===== config.mk =====
export PLATFORM = asap7
export DESIGN_NAME = seq_fir
export DESIGN_NICKNAME = d
export VERILOG_FILES = /design/src/rtl/fir_pkg.sv /design/src/rtl/fir_mac.sv /design/src/rtl/seq_fir.sv
export SDC_FILE = /design/constraint.sdc
export NUM_CORES = 1
export LEC_CHECK = 0
export BUFFER_PORTS_ARGS = -buffer_cell BUFx4_ASAP7_75t_R
export CAP_MARGIN = 30
export CORE_MARGIN = 1
export CORE_UTILIZATION = 55
export CORNER = TC
export CTS_BUF_LIST = BUFx16f_ASAP7_75t_R
export DETAILED_ROUTE_END_ITERATION = 12
export HOLD_SLACK_MARGIN = 3.0
export PLACE_DENSITY = 0.75
export RECOVER_POWER = 25
export SYNTH_ARGS = -nofsm -noshare
export SYNTH_HDL_FRONTEND = slang
export SYNTH_SLANG_ARGS = --single-unit

===== constraint.sdc =====
# times in ps, capacitances in fF
create_clock -name clk -period 3170 [get_ports clk]
set_input_delay 634 -clock clk [delete_from_list [all_inputs] [get_ports clk]]
set_output_delay 634 -clock clk [all_outputs]
set_load 1 [all_outputs]

===== src/rtl/fir_pkg.sv =====
// fir_pkg: shared state type and arithmetic helpers for the seq_fir filter.
// Contents: state_t (IDLE/MAC/OUT), acc_width() for the accumulator width,
// fit_out() reducing a widened accumulator value to the output width.
// Build option: FIR_SAT_EN selects saturation in fit_out(); otherwise wrap-around.
package fir_pkg;

   typedef enum logic [1:0] {IDLE, MAC, OUT} state_t;

   function automatic int acc_width(input int dw, input int cw, input int taps);
      return dw + cw + $clog2(taps);
   endfunction

   // Result is sign-extended from ow bits so the caller may simply keep the low ow bits.
   function automatic logic signed [63:0] fit_out(input logic signed [63:0] v, input int ow);
`ifdef FIR_SAT_EN
      logic signed [63:0] hi, lo;
      hi = (64'sd1 <<< (ow - 1)) - 64'sd1;
      lo = -hi - 64'sd1;
      return (v > hi) ? hi : (v < lo) ? lo : v;
`else
      return (v <<< (64 - ow)) >>> (64 - ow);
`endif
   endfunction

endpackage


===== src/rtl/fir_mac.sv =====
// fir_mac: signed multiply-accumulate unit used once per tap by seq_fir.
// Ports: clk, rst_n (async active-low), clr (zero acc), en (acc <= sum),
// a/b (signed operands), acc (registered accumulator), sum (acc + a*b, combinational).
module fir_mac #(
   parameter int DW = 8,
   parameter int CW = 8,
   parameter int AW = 19
) (
   input  logic                 clk,
   input  logic                 rst_n,
   input  logic                 clr,
   input  logic                 en,
   input  logic signed [DW-1:0] a,
   input  logic signed [CW-1:0] b,
   output logic signed [AW-1:0] acc,
   output logic signed [AW-1:0] sum
);

   logic signed [DW+CW-1:0] prod;

   assign prod = a * b;
   // Signed size cast sign-extends the product to the accumulator width.
   assign sum  = acc + AW'(prod);

   always_ff @(posedge clk or negedge rst_n)
      if (!rst_n) acc <= '0;
      else if (clr) acc <= '0;
      else if (en) acc <= sum;

endmodule


===== src/rtl/seq_fir.sv =====
// seq_fir: single-multiplier sequential FIR with run-time loadable coefficients.
// Ports: clk, rst_n (async active-low); in_valid/in_ready/data_in (sample input);
// coef_we/coef_addr/coef_data (coefficient write, only while idle);
// out_valid/out_ready/data_out (filtered result); busy (MAC or OUT state).
// Build option: FIR_SAT_EN saturates data_out instead of wrapping.
module seq_fir
   import fir_pkg::*;
#(
   parameter int DATA_WIDTH = 8,
   parameter int COEF_WIDTH = 8,
   parameter int TAPS       = 5,
   parameter int OUT_WIDTH  = 16,
   parameter int SHIFT      = 0
) (
   input  logic                         clk,
   input  logic                         rst_n,
   input  logic                         in_valid,
   output logic                         in_ready,
   input  logic signed [DATA_WIDTH-1:0] data_in,
   input  logic                         coef_we,
   input  logic [$clog2(TAPS)-1:0]      coef_addr,
   input  logic signed [COEF_WIDTH-1:0] coef_data,
   output logic                         out_valid,
   input  logic                         out_ready,
   output logic signed [OUT_WIDTH-1:0]  data_out,
   output logic                         busy
);

   localparam int ACC_WIDTH = acc_width(DATA_WIDTH, COEF_WIDTH, TAPS);
   localparam int IW        = $clog2(TAPS);

   state_t state, state_nxt;
   logic [IW-1:0] wr_ptr, k, rd_idx;
   logic signed [DATA_WIDTH-1:0] sbuf [TAPS];
   logic signed [COEF_WIDTH-1:0] coef [TAPS];
   logic signed [ACC_WIDTH-1:0] acc, sum;
   logic take, last;

   assign take = state == IDLE && in_valid;
   assign last = state == MAC && k == IW'(TAPS - 1);
   // Modular arithmetic in IW bits yields the right index even when TAPS is a power of two.
   assign rd_idx = (wr_ptr >= k) ? wr_ptr - k : wr_ptr + IW'(TAPS) - k;

   always_ff @(posedge clk or negedge rst_n)
      if (!rst_n) state <= IDLE;
      else state <= state_nxt;

   always_comb
      state_nxt = state == IDLE ? (in_valid ? MAC : IDLE)
                : state == MAC  ? (last ? OUT : MAC)
                : out_ready     ? IDLE : OUT;

   always_comb begin
      in_ready  = state == IDLE;
      out_valid = state == OUT;
      busy      = state == MAC || state == OUT;
   end

   always_ff @(posedge clk or negedge rst_n)
      if (!rst_n) begin
         wr_ptr   <= '0;
         k        <= '0;
         data_out <= '0;
         for (int i = 0; i < TAPS; i++) begin
            sbuf[i] <= '0;
            coef[i] <= '0;
         end
      end else begin
         if (take) sbuf[wr_ptr] <= data_in;
         k <= (state == MAC && !last) ? k + 1'b1 : '0;
         if (last) begin
            wr_ptr   <= wr_ptr == IW'(TAPS - 1) ? '0 : wr_ptr + 1'b1;
            data_out <= OUT_WIDTH'(fit_out(64'(sum >>> SHIFT), OUT_WIDTH));
         end
         if (coef_we && !busy && 32'(coef_addr) < TAPS) coef[coef_addr] <= coef_data;
      end

   fir_mac #(.DW(DATA_WIDTH), .CW(COEF_WIDTH), .AW(ACC_WIDTH)) u_mac (
      .clk   (clk),
      .rst_n (rst_n),
      .clr   (take),
      .en    (state == MAC),
      .a     (sbuf[rd_idx]),
      .b     (coef[k]),
      .acc   (acc),
      .sum   (sum)
   );

endmodule


* After elaboration in Yosys (flattened, before gate mapping) *
Index checks and enable logic that the tools add are counted.

storage, ports and cells
  bits in registers = 123
  input port bits = 24
  output and inout port bits = 19
  word-level logic and storage cells = 72

operators by class
  add/subtract/negate cells = 6
  multipliers = 1
  magnitude comparators = 8
  equality and inequality tests = 4
  mux-type cells = 22
  bitwise operators = 4
  reduce and logical (&&, ||, !) cells = 12

operators with widths
  cell                                                       count
  bitwise mux 40 bit                                         2
  binary-select mux 8 bit (select 3 bit)                     2
  demux 8 bit (select 3 bit)                                 2
  two-way mux 8 bit                                          6
  two-way mux 19 bit                                         2
  adder 19 x 16 -> 19 bit                                    1
  greater-or-equal comparator 4 bit (second input constant)  4
  multiplier 8 x 8 -> 16 bit                                 1
  inverter 3 -> 4 bit                                        4
  two-way mux 3 bit                                          3
  < comparator 4 x 1 -> 1 bit (second input constant)        2
  two-way mux 2 bit                                          4
  logical AND 1 bit                                          7
  adder 3 x 1 -> 3 bit (second input constant)               2
  == test 3 bit (second input constant)                      2
  subtractor 3 bit                                           2
  adder 3 bit (second input constant)                        1
  greater-or-equal comparator 3 bit                          1
  < comparator 3 bit (second input constant)                 1
  == test 2 x 1 -> 1 bit (second input constant)             1
  == test 2 bit (second input constant)                      1
  zero test 1 bit                                            2
  zero test 2 bit                                            1
  nonzero test 2 bit                                         1
  2 further kinds                                            2

* Logic depth before layout (Yosys ltp) *
Gate-level depths: netlist of the first run.

  word-level depth = 11
  depth in mapped cells = 32
  depth with buffers taken out = 28

* Modules after synthesis *
From an unflattened synthesis of the first run, not the netlist that was laid out.

unflattened totals
  cell total of the unflattened synthesis = 1128
  area, all modules = 146.383 sq um

modules (own cells, without submodules)
  module   times used  cells an instance  area an instance (sq um)  seq. area each (sq um)
  seq_fir  1           568                80.744                    39.424
  fir_mac  1           560                65.639                    7.203

* Worst setup path before layout of the first run *
OpenSTA, ideal clock, no wires.

  kind = register to register
  start point = register wr_ptr[0]
  end point = register data_out[15]
  setup time = 19.1 ps
  arrival = 1083.0 ps
  required time = 3150.9 ps
  path slack = 2068.0 ps
  cell stages (with the launch flop) = 29
  buffers on the path = 3
  period minus slack after synthesis = 1102.0 ps
  cells stage by stage = DFFASRHQNx1 > BUFx3 > AND2x2 > INVx1 > FAx1 > NAND2x1 > BUFx6f > NAND2x1 > OR3x1 > AO21x1 > OA21x2 > BUFx2 > NOR2x1 > FAx1 > INVx1 > FAx1 > INVx1 > FAx1 > INVx1 > FAx1 > FAx1 > AND2x2 > AND2x2 > AND3x1 > AOI21x1 > AO32x1 > AND4x2 > OA21x2 > OA31x2

between the ends
  word-level cells in the longest chain between the ends = 9
  elaborated cells on any way between the ends = 11
  those cells by class = add/sub: 4; mul: 1; order compare: 1; mux: 4; bitwise: 1

ends and longest elaborated chain
  element                                                  RTL line       text
  from (decl)                                              seq_fir.sv:33  logic [IW-1:0] wr_ptr, k, rd_idx;
  from (signal assigned)                                   seq_fir.sv:72  wr_ptr <= wr_ptr == IW'(TAPS - 1) ? '0 : wr_ptr + 1'b1;
  adder 3 bit                                              seq_fir.sv:42  assign rd_idx = (wr_ptr >= k) ? wr_ptr - k : wr_ptr + IW'(TAPS) - k;
  subtractor 3 bit                                         seq_fir.sv:42
  two-way mux 3 bit *                                      seq_fir.sv:42
  inverter 3 -> 4 bit (implied by the code) *              seq_fir.sv:83  .a (sbuf[rd_idx]),
  binary-select mux 8 bit (select 3 bit) *                 seq_fir.sv:83
  two-way mux 8 bit (implied by the code) * (2 in series)  seq_fir.sv:83
  multiplier 8 x 8 -> 16 bit *                             fir_mac.sv:21  assign prod = a * b;
  adder 19 x 16 -> 19 bit *                                fir_mac.sv:23  assign sum = acc + AW'(prod);
  to (signal assigned)                                     seq_fir.sv:73  data_out <= OUT_WIDTH'(fit_out(64'(sum >>> SHIFT), OUT_WIDTH));
  to (decl)                                                seq_fir.sv:25  output logic signed [OUT_WIDTH-1:0] data_out,

Mark *: on every way between the ends. The rest lies on a longest branch, timed or not. The select of a mux whose other input is x is not followed.
A chain may end at the register's enable or synchronous reset.

* Worst setup path in the final report of the first run *
  start point = register k[0]
  end point = register data_out[15]

between the ends
  word-level cells in the longest chain between the ends = 8
  elaborated cells on any way between the ends = 16
  those cells by class = add/sub: 3; mul: 1; order compare: 1; eq/ne: 1; mux: 7; bitwise: 2; reduce/logical: 1

ends and longest elaborated chain
  element                                                                RTL line       text
  from (decl)                                                            seq_fir.sv:33
  from (signal assigned)                                                 seq_fir.sv:70  k <= (state == MAC && !last) ? k + 1'b1 : '0;
  subtractor 3 bit or greater-or-equal comparator 3 bit (tied branches)  seq_fir.sv:42
  two-way mux 3 bit                                                      seq_fir.sv:42
  inverter 3 -> 4 bit (implied by the code)                              seq_fir.sv:83
  binary-select mux 8 bit (select 3 bit)                                 seq_fir.sv:83
  two-way mux 8 bit (implied by the code) (2 in series)                  seq_fir.sv:83
  multiplier 8 x 8 -> 16 bit                                             fir_mac.sv:21
  adder 19 x 16 -> 19 bit                                                fir_mac.sv:23

Several ways; a longest one is shown, not always the timed one. The select of a mux whose other input is x is not followed.

==> results of run 1 <==
## registers in the layout (all words and copies together) (netlist names)
name / flops
data_out: 16
u_mac.acc: 16
sbuf: 40
wr_ptr: 3
k: 3
state: 2
coef: 40
## worst max-delay path, stage by stage, from the launching register on
cell and delay (ps):
DFFASRHQNx1 132, INVx1 113, AND2x2 52, INVx1 14, FAx1 88, NAND2x1 78, NAND2x1 36, OR3x1 36
AO21x1 21, OA21x2 37, NOR2x1 84, FAx1 73, INVx1 21, FAx1 44, INVx1 21, FAx1 42
INVx1 20, FAx1 140, XNOR2x2 56, XOR2x2 31, AND2x2 22, AND2x2 23, AND3x1 19, AOI21x1 16
AO32x1 30, AND4x2 45, OA21x2 27, OA31x2 25
## Yosys cell counts, types with 5 or more instances
| cell | number |
|---|---|
| OA211x2 | 13 |
| AO221x1 | 7 |
| OA21x2 | 61 |
| OR2x2 | 37 |
| OA31x2 | 7 |
| AND3x1 | 16 |
| INVx1 | 140 |
| BUFx2 | 55 |
| MAJx2 | 9 |
| AOI21x1 | 10 |
| XOR2x2 | 15 |
| AOI22x1 | 6 |
| BUFx3 | 5 |
| OAI21x1 | 23 |
| OR4x1 | 6 |
| NAND2x1 | 63 |
| OA22x2 | 13 |
| AND4x1 | 13 |
| DFFASRHQNx1 | 120 |
| BUFx6f | 7 |
| NOR2x1 | 95 |
| XNOR2x2 | 45 |
| AND2x2 | 60 |
| OAI22x1 | 5 |
| OR3x1 | 38 |
| FAx1 | 67 |
| AO21x1 | 98 |
| AO32x1 | 5 |
## cell families after synthesis
kind of cell,count (synthesis)
AND/OR/NAND/NOR,342
AO/OA/AOI/OAI,266
buffers and inverters,211
flip-flops,120
adder cells (fa/ha/maj),76
XOR/XNOR,60
other,1
## per-layer routing
| metal | global-route usage | vias to the layer above |
|---|---|---|
| M1 | - | 3492 |
| M2 | 0.232 | 5450 |
| M3 | 0.217 | 525 |
| M4 | 0.0173 | 59 |
| M5 | 0.0202 | 0 |
| M6 | 0 | 0 |
| M7 | 0 | - |
## final timing paths
path                            cells past startpoint                      from  slack [ps]                   endpoint
worst min-delay path                                1  u_mac.acc[2]$_DFFE_PN0P_          57   u_mac.acc[2]$_DFFE_PN0P_
worst max register to register                     27            k[0]$_DFF_PN0_        1789   data_out[15]$_DFFE_PN0P_
max in group asynchronous                           3                     rst_n        2335       coef[39]$_DFFE_PN0P_
min in group asynchronous                           1                     rst_n         617  u_mac.acc[15]$_DFFE_PN0P_
worst min register to register                      1  u_mac.acc[2]$_DFFE_PN0P_          57   u_mac.acc[2]$_DFFE_PN0P_
worst max-delay path                               27            k[0]$_DFF_PN0_        1789   data_out[15]$_DFFE_PN0P_
## final cells by class
type                       instances  share of cell area
clock inverter                    15              0.0144
inverter                         143              0.0396
tie                              120              0.0331
clock buffer                      17              0.0344
tap                              118              0.0217
multi-input combinational        744               0.539
sequential                       120               0.287
timing repair buffer              45              0.0306
## metrics by stage
| stage | setup slack (ps) | hold WS (ps) | std cells |
|---|---|---|---|
| floorplan | 2068 | 55.2 | 1195 |
| finish | 1789 | 56.7 | 1322 |
| global placement | 1874 | 57.2 | 1289 |
| detailed placement | 1859 | 57.1 | 1289 |
| global route | 1726 | 59.7 | 1322 |
| CTS | 1852 | 56.8 | 1321 |
## placed cells by master, fill, tap and decap left out, types with 3 or more instances in the layout
cell	synthesis	final
AO31x2	4	4
OA31x2	7	7
AO22x1	3	3
OR2x2	37	37
INVx1	140	142
AND3x1	16	16
AO32x1	5	5
OA22x2	13	13
OA21x2	61	61
BUFx4	0	41
AOI21x1	10	10
OAI22x1	5	5
OR5x1	4	4
BUFx16f	0	17
TIEHIx1	1	120
AOI22x1	6	6
OR4x1	6	6
FAx1	67	67
INVx4	0	3
OA211x2	13	13
NOR2x1	95	95
OR3x1	38	38
AND4x1	13	13
AOI211x1	4	4
AO221x1	7	7
OAI21x1	23	23
INVx2	1	3
NAND3x1	3	3
INVx5	0	3
CKINVDCx5p33	0	4
XNOR2x2	45	45
AO21x1	98	98
NAND2x1	63	63
MAJx2	9	9
XOR2x2	15	15
AND2x2	60	60
DFFASRHQNx1	120	120
==> results.json, run 1 <==
{
  "outcome": "finished clean",
  "core-area_um2": 256,
  "numCtsBuffers": 17,
  "hold_buffers": 0,
  "nets": 1282,
  "synth_comb_area_leader": "simple AND/OR/NAND/NOR gates",
  "synthArstFlopShare": 1.00,
  "wl_m4_um": 215,
  "viasPerCell": 7.21,
  "synth_xor_area_frac": 0.0673,
  "grt_max_degree": 67,
  "cts_setup_buffers": 0,
  "portBuffers": 42,
  "area_delta_synth_final_pct": 10.9,
  "clkTransAtPathRegs_ps": 12,
  "grt_first_pass_wirelength_mm": 4.33,
  "crit_required_ps": 3216,
  "wirelength_m2_um": 935,
  "dpl.hpwl_mm": 1.95,
  "die_height_um": 18.1,
  "drt_first_iter_violations": 325,
  "hold_path.class": "reg -> reg",
  "grt-ovfl-total": 0,
  "start_util": 0.557,
  "root_buffer": "BUFx16f",
  "synth_top_area_cell": "DFFASRHQNx1",
  "fmax_ghz": 0.724,
  "end_kind": "flop",
  "ys_seq_area_frac": 0.318,
  "rows": 59,
  "cts_sinks": 120,
  "min_period_over_period": 0.436,
  "fin_skew_ps": 15.2,
  "grt_pass1_vias": 8895,
  "final_util": 0.618,
  "die-area_um2": 328,
  "ctsLongestPathBuffers": 2,
  "syn_avg_cell_area_um2": 0.133,
  "final_antenna_net_count": 0,
  "highest_layer": "M5",
  "tightest_slew_ps": 254,
  "finalInstanceArea_um2": 158,
  "globalRouteTotalUtil": 0.100,
  "cts_tree": "done",
  "drc": 0,
  "htree_levels": 4,
  "post_cts_resized": 0,
  "ys_top_cells_by_area": "DFFASRHQNx1, FAx1, AO21x1, NOR2x1, XNOR2x2",
  "yosys.area_share.simple": 0.216,
  "route.vias.total": 9526,
  "syn_area_um2": 143,
  "rsz0062_at_grt": "no",
  "max-cap-violations": 0,
  "hold_viol_final": 0,
  "diodes": 0,
  "synth_ff_type": "DFFASRHQNx1",
  "slew_headroom": 0.205,
  "finalSetupViolCount": 0,
  "synthDistinctLibCells": 47,
  "synthAdderAreaFrac": 0.104,
  "critPathArrivalTime_ps": 1427,
  "ys_seq_elements": 120,
  "routabilityCongestion": 0.574,
  "routed_wl_mm": 2.64,
  "period_needed_ps": 1381,
  "synth_warnings": 1,
  "synth-compound-area-share": 0.210,
  "clk_latency_ps": 67,
  "synth_top_area_frac": 0.318,
  "setup-tns-final_ps": 0,
  "dr.pass1.iters": 4,
  "die_width_um": 18.1,
  "path_class": "reg -> reg",
  "multi_input_area_um2": 85.5,
  "seqCellArea_um2": 45.5,
  "drv_slew": 0,
  "fill_cells": 1345,
  "m3_length_mm": 1.44,
  "dpl-instance-area_um2": 150,
  "critPathLaunchType": "flop",
  "wl_per_cell_um": 2.00,
  "syn_inst": 1076,
  "path_max_fanout": 26,
  "ioPinCount": 43,
  "drive_gt1_frac": 0.292
}
Power of run 1 is left out: the tool's default activity adds up to more than one toggle a clock period on the data nets, which glitch-free logic cannot reach.
==> run 2: changes to the inputs <==
--- a/config.mk
+++ b/config.mk
@@ -13,7 +13,7 @@
 export CTS_BUF_LIST = BUFx16f_ASAP7_75t_R
 export DETAILED_ROUTE_END_ITERATION = 12
 export HOLD_SLACK_MARGIN = 3.0
-export PLACE_DENSITY = 0.75
+export PLACE_DENSITY = 0.78
 export RECOVER_POWER = 25
 export SYNTH_ARGS = -nofsm -noshare
 export SYNTH_HDL_FRONTEND = slang
==> constraint.sdc (replaced) <==
# times in ps, capacitances in fF
create_clock -name clk -period 1185 [get_ports clk]
set_input_delay 237 -clock clk [delete_from_list [all_inputs] [get_ports clk]]
set_output_delay 237 -clock clk [all_outputs]
set_load 1 [all_outputs]
==> run 2 against run 1 <==
Critical path depth decreased by 1. First-iteration DRC count decreased by 22%. Clock skew decreased by 7.3 ps. Critical endpoint is now u_mac.acc[14]$_DFFE_PN0P_.
==> results.json, run 2 (synthesis gave the netlist of run 1 again) <==
{
  "globalRouteTotalUtil": 0.100,
  "reg_top3": "coef x40, sbuf x40",
  "path_class": "reg -> reg",
  "regToRegSetupSlack_ps": 49,
  "critPathArrivalTime_ps": 1174,
  "routed_wl_mm": 2.60,
  "max-cap-violations": 0,
  "die-area_um2": 328,
  "cts_tree": "done",
  "period_needed_ps": 1136,
  "fill_cells": 1295,
  "clkTransAtPathRegs_ps": 13,
  "ioPinCount": 43,
  "route.vias.total": 9513,
  "dr.pass1.iters": 4,
  "grt_first_pass_wirelength_mm": 4.30,
  "rsz0062_at_grt": "no",
  "rows": 59,
  "start_util": 0.557,
  "core-area_um2": 256,
  "area_delta_synth_final_pct": 11.1,
  "root_buffer": "BUFx16f",
  "slew_headroom": 0.0679,
  "routabilityCongestion": 0.597,
  "wl_per_cell_um": 1.95,
  "fin_skew_ps": 7.97,
  "cp_top_family": "simple AND/OR/NAND/NOR gates",
  "timing.rr.end": "u_mac.acc[14]$_DFFE_PN0P_",
  "crit_slowest_cell": "DFFASRHQNx1",
  "die_width_um": 18.1,
  "seqCellArea_um2": 45.5,
  "end_kind": "flop",
  "critPathLaunchType": "flop",
  "dpl.hpwl_mm": 1.98,
  "crit_start": "wr_ptr[0]$_DFFE_PN0P_",
  "htree_levels": 4,
  "finalSetupViolCount": 0,
  "cp.buffers_inverters": 4,
  "grt_max_degree": 65,
  "drt_first_iter_violations": 252,
  "hold_path.class": "reg -> reg",
  "post_cts_resized": 0,
  "multi_input_area_um2": 85.5,
  "grt_pass1_vias": 8816,
  "ctsLongestPathBuffers": 2,
  "fmax_ghz": 0.880,
  "numCtsBuffers": 17,
  "hold_viol_final": 0,
  "tightest_slew_ps": 298,
  "setup-tns-final_ps": 0,
  "viasPerCell": 7.15,
  "max_stage_delay_ps": 93,
  "cts_sinks": 120,
  "diodes": 0,
  "min_period_over_period": 0.959,
  "nets": 1291,
  "die_height_um": 18.1,
  "r2r-start": "wr_ptr[0]$_DFFE_PN0P_",
  "hold_path_startpoint": "u_mac.acc[9]$_DFFE_PN0P_",
  "worstSetupPathDepth": 26,
  "path_max_fanout": 17,
  "final_util": 0.619,
  "portBuffers": 42,
  "outcome": "finished clean",
  "clk_latency_ps": 62,
  "mostFrequentLayoutCell": "INVx1",
  "reg2regPathDepth": 26,
  "endpoint": "u_mac.acc[14]$_DFFE_PN0P_",
  "grt-ovfl-total": 0,
  "crit_required_ps": 1224,
  "drive_gt1_frac": 0.299,
  "final_cell_mix": "INVx1, DFFASRHQNx1, TIEHIx1",
  "final_antenna_net_count": 0,
  "hold_slack_ps": 56.8,
  "drc": 0,
  "drv_slew": 0
}
## run 2: worst min-delay path by stage
stage / endpoint / depth (start not counted)
after global routing: u_mac.acc[2]$_DFFE_PN0P_ / 1
after CTS: u_mac.acc[9]$_DFFE_PN0P_ / 1
final: u_mac.acc[9]$_DFFE_PN0P_ / 1
after detailed placement: u_mac.acc[9]$_DFFE_PN0P_ / 1
after floorplan: u_mac.acc[2]$_DFFE_PN0P_ / 1
after global placement: u_mac.acc[9]$_DFFE_PN0P_ / 1
## run 2: per-layer routing
metal | wire length, um | global-route usage
M2 | 928 | 0.231
M5 | 40 | 0.0183
M3 | 1440 | 0.217
M7 | 0 | 0
M6 | 0 | 0
M4 | 188 | 0.0196
## run 2: area by class of cell
cell class              instances  area share
flip-flops and latches        120       0.287
well taps                     118      0.0217
clock inverters                15      0.0131
repair buffers                 54      0.0332
inverters                     143      0.0399
clock buffers                  17      0.0343
tie cells                     120      0.0331
multi-input cells             744       0.538
## run 2: what timing repair did
item,in CTS,in global routing
hold buffers,0,0
setup buffers,0,5
endpoints found under the hold margin,0,0
endpoints found under the setup margin,0,9
## run 2: through the flow
stage                     cells  area [um^2]  setup WS [ps]
after global routing       1331          159           6.80
after CTS                  1326          158           12.7
after floorplan            1195          148           83.0
final                      1331          159           49.1
after global placement     1294          151           44.2
after detailed placement   1294          151           25.5
Power of run 2 is left out for the same reason.
==> run 3: changes to the inputs <==
--- a/config.mk
+++ b/config.mk
@@ -13,7 +13,8 @@
 export CTS_BUF_LIST = BUFx16f_ASAP7_75t_R
 export DETAILED_ROUTE_END_ITERATION = 12
 export HOLD_SLACK_MARGIN = 3.0
-export PLACE_DENSITY = 0.78
+export MAX_ROUTING_LAYER = M5
+export PLACE_DENSITY = 0.84
 export RECOVER_POWER = 25
 export SYNTH_ARGS = -nofsm -noshare
 export SYNTH_HDL_FRONTEND = slang
==> run 3 against run 2 <==
Sequential share of layout area up 0.058 points. Maximum frequency decreased by 0.41%. Register-to-register slack worse by 5 ps. Highest routed layer unchanged. Core utilization is 0.13 points lower. Wire length decreased by 0.35%. Die area stayed put. Critical path depth unchanged. Hold slack improved by 0.91 ps. Worst setup slack got worse by 4.7 ps. Critical endpoint unchanged. Global-route usage increased by 2.9 points. Critical path type unchanged.
==> results.json, run 3 (synthesis gave the netlist of run 1 again) <==
{
  "outcome": "finished clean",
  "final_cell_mix": "INVx1, DFFASRHQNx1, TIEHIx1",
  "crit_slowest_cell": "FAx1",
  "hold_viol_final": 0,
  "r2r-start": "k[2]$_DFF_PN0_",
  "grt_max_degree": 67,
  "reg_top3": "coef x40, sbuf x40",
  "hold_path.class": "reg -> reg",
  "path_max_fanout": 12,
  "critPathArrivalTime_ps": 1177,
  "path_common_cell": "FAx1",
  "viasPerCell": 7.12,
  "max_stage_delay_ps": 117,
  "numCtsBuffers": 17,
  "drc": 0,
  "globalRouteTotalUtil": 0.129,
  "tightest_slew_ps": 267,
  "crit_required_ps": 1222,
  "portBuffers": 42,
  "area_delta_synth_final_pct": 10.9,
  "fill_cells": 1208,
  "mostFrequentLayoutCell": "INVx1",
  "min_period_over_period": 0.963,
  "fmax_ghz": 0.877,
  "cts_tree": "done",
  "endpoint": "u_mac.acc[14]$_DFFE_PN0P_",
  "end_kind": "flop",
  "period_needed_ps": 1141,
  "wl_per_cell_um": 1.94,
  "slew_headroom": 0.166,
  "nets": 1295,
  "core-area_um2": 256,
  "finalSetupViolCount": 0,
  "max-cap-violations": 0,
  "setup-tns-final_ps": 0,
  "dr.pass1.iters": 4,
  "ioPinCount": 43,
  "htree_levels": 4,
  "clk_latency_ps": 67,
  "ctsLongestPathBuffers": 2,
  "critPathLaunchType": "flop",
  "drv_slew": 0,
  "cts_sinks": 120,
  "dpl.hpwl_mm": 1.95,
  "route.vias.total": 9499,
  "routed_wl_mm": 2.59,
  "fin_skew_ps": 13.8,
  "grt-ovfl-total": 0,
  "crit_start": "k[2]$_DFF_PN0_",
  "grt_first_pass_wirelength_mm": 4.24,
  "final_antenna_net_count": 0,
  "die_width_um": 18.1,
  "regToRegSetupSlack_ps": 44,
  "drive_gt1_frac": 0.301,
  "reg2regPathDepth": 26,
  "rows": 59,
  "diodes": 0,
  "die-area_um2": 328,
  "die_height_um": 18.1,
  "path_class": "reg -> reg",
  "hold_buffers": 0,
  "timing.rr.end": "u_mac.acc[14]$_DFFE_PN0P_",
  "clkTransAtPathRegs_ps": 11,
  "grt_pass1_vias": 8813,
  "root_buffer": "BUFx16f",
  "drt_first_iter_violations": 293,
  "start_util": 0.557,
  "routabilityCongestion": 0.654,
  "rsz0062_at_grt": "no"
}
## run 3: cell count changes in the layout (fill, tap and decap cells not counted), sizes merged
cell and change:
BUF +4, CKINVDC -3, INV +2
## run 3: timing repair
action / CTS / global route
hold endpoints to repair: 0 / 0
resized for setup: 0 / 1
setup endpoints to repair: 0 / 9
setup buffers: 0 / 6
## run 3: worst max-delay path, delay by kind of cell, from the launching register on
| kind | cells | cell delay (ps) |
|---|---|---|
| simple gates | 8 | 302 |
| compound gates | 8 | 275 |
| fa+ha+maj | 4 | 262 |
| buf+inv | 4 | 100 |
| flops | 1 | 94 |
| xor+xnor | 2 | 74 |
## run 3: stage by stage
step | cells | cell area (um^2) | worst slack, ps | hold WS (ps) | util
after floorplan | 1195 | 148 | 83.0 | 55.2 | -
after detailed placement | 1296 | 151 | 26.1 | 57.6 | 0.589
final | 1334 | 158 | 44.4 | 57.7 | 0.618
after global routing | 1334 | 158 | 0.799 | 58.7 | 0.618
after CTS | 1327 | 158 | 7.12 | 57.4 | 0.615
after global placement | 1296 | 151 | 46.7 | 57.2 | 0.589
## run 3: routing by layer
metal | routed length (um) | vias to the layer above | track usage
M1 | - | 3515 | -
M2 | 903 | 5369 | 0.230
M3 | 1400 | 548 | 0.209
M4 | 213 | 67 | 0.0187
M5 | 69 | 0 | 0.0247
M6 | 0 | 0 | -
M7 | 0 | - | -
## run 3: area by class of cell
type	count	area (um^2)	area share
Multi-Input combinational cell	744	85.5	0.539
Sequential cell	120	45.5	0.287
Inverter	143	6.33	0.0399
Timing Repair Buffer	58	5.98	0.0377
Clock buffer	17	5.45	0.0344
Tie cell	120	5.25	0.0331
Tap cell	118	3.44	0.0217
Clock inverter	14	1.05	0.00662
## run 3: worst min path at each step
stage,endpoint,slack [ps],cells past startpoint,from
after floorplan,u_mac.acc[2]$_DFFE_PN0P_,55,1,u_mac.acc[2]$_DFFE_PN0P_
after global placement,u_mac.acc[2]$_DFFE_PN0P_,57,1,u_mac.acc[2]$_DFFE_PN0P_
after detailed placement,u_mac.acc[2]$_DFFE_PN0P_,58,1,u_mac.acc[2]$_DFFE_PN0P_
after CTS,u_mac.acc[2]$_DFFE_PN0P_,57,1,u_mac.acc[2]$_DFFE_PN0P_
after global routing,u_mac.acc[2]$_DFFE_PN0P_,59,1,u_mac.acc[2]$_DFFE_PN0P_
final,u_mac.acc[2]$_DFFE_PN0P_,58,1,u_mac.acc[2]$_DFFE_PN0P_
Power of run 3 is left out for the same reason.
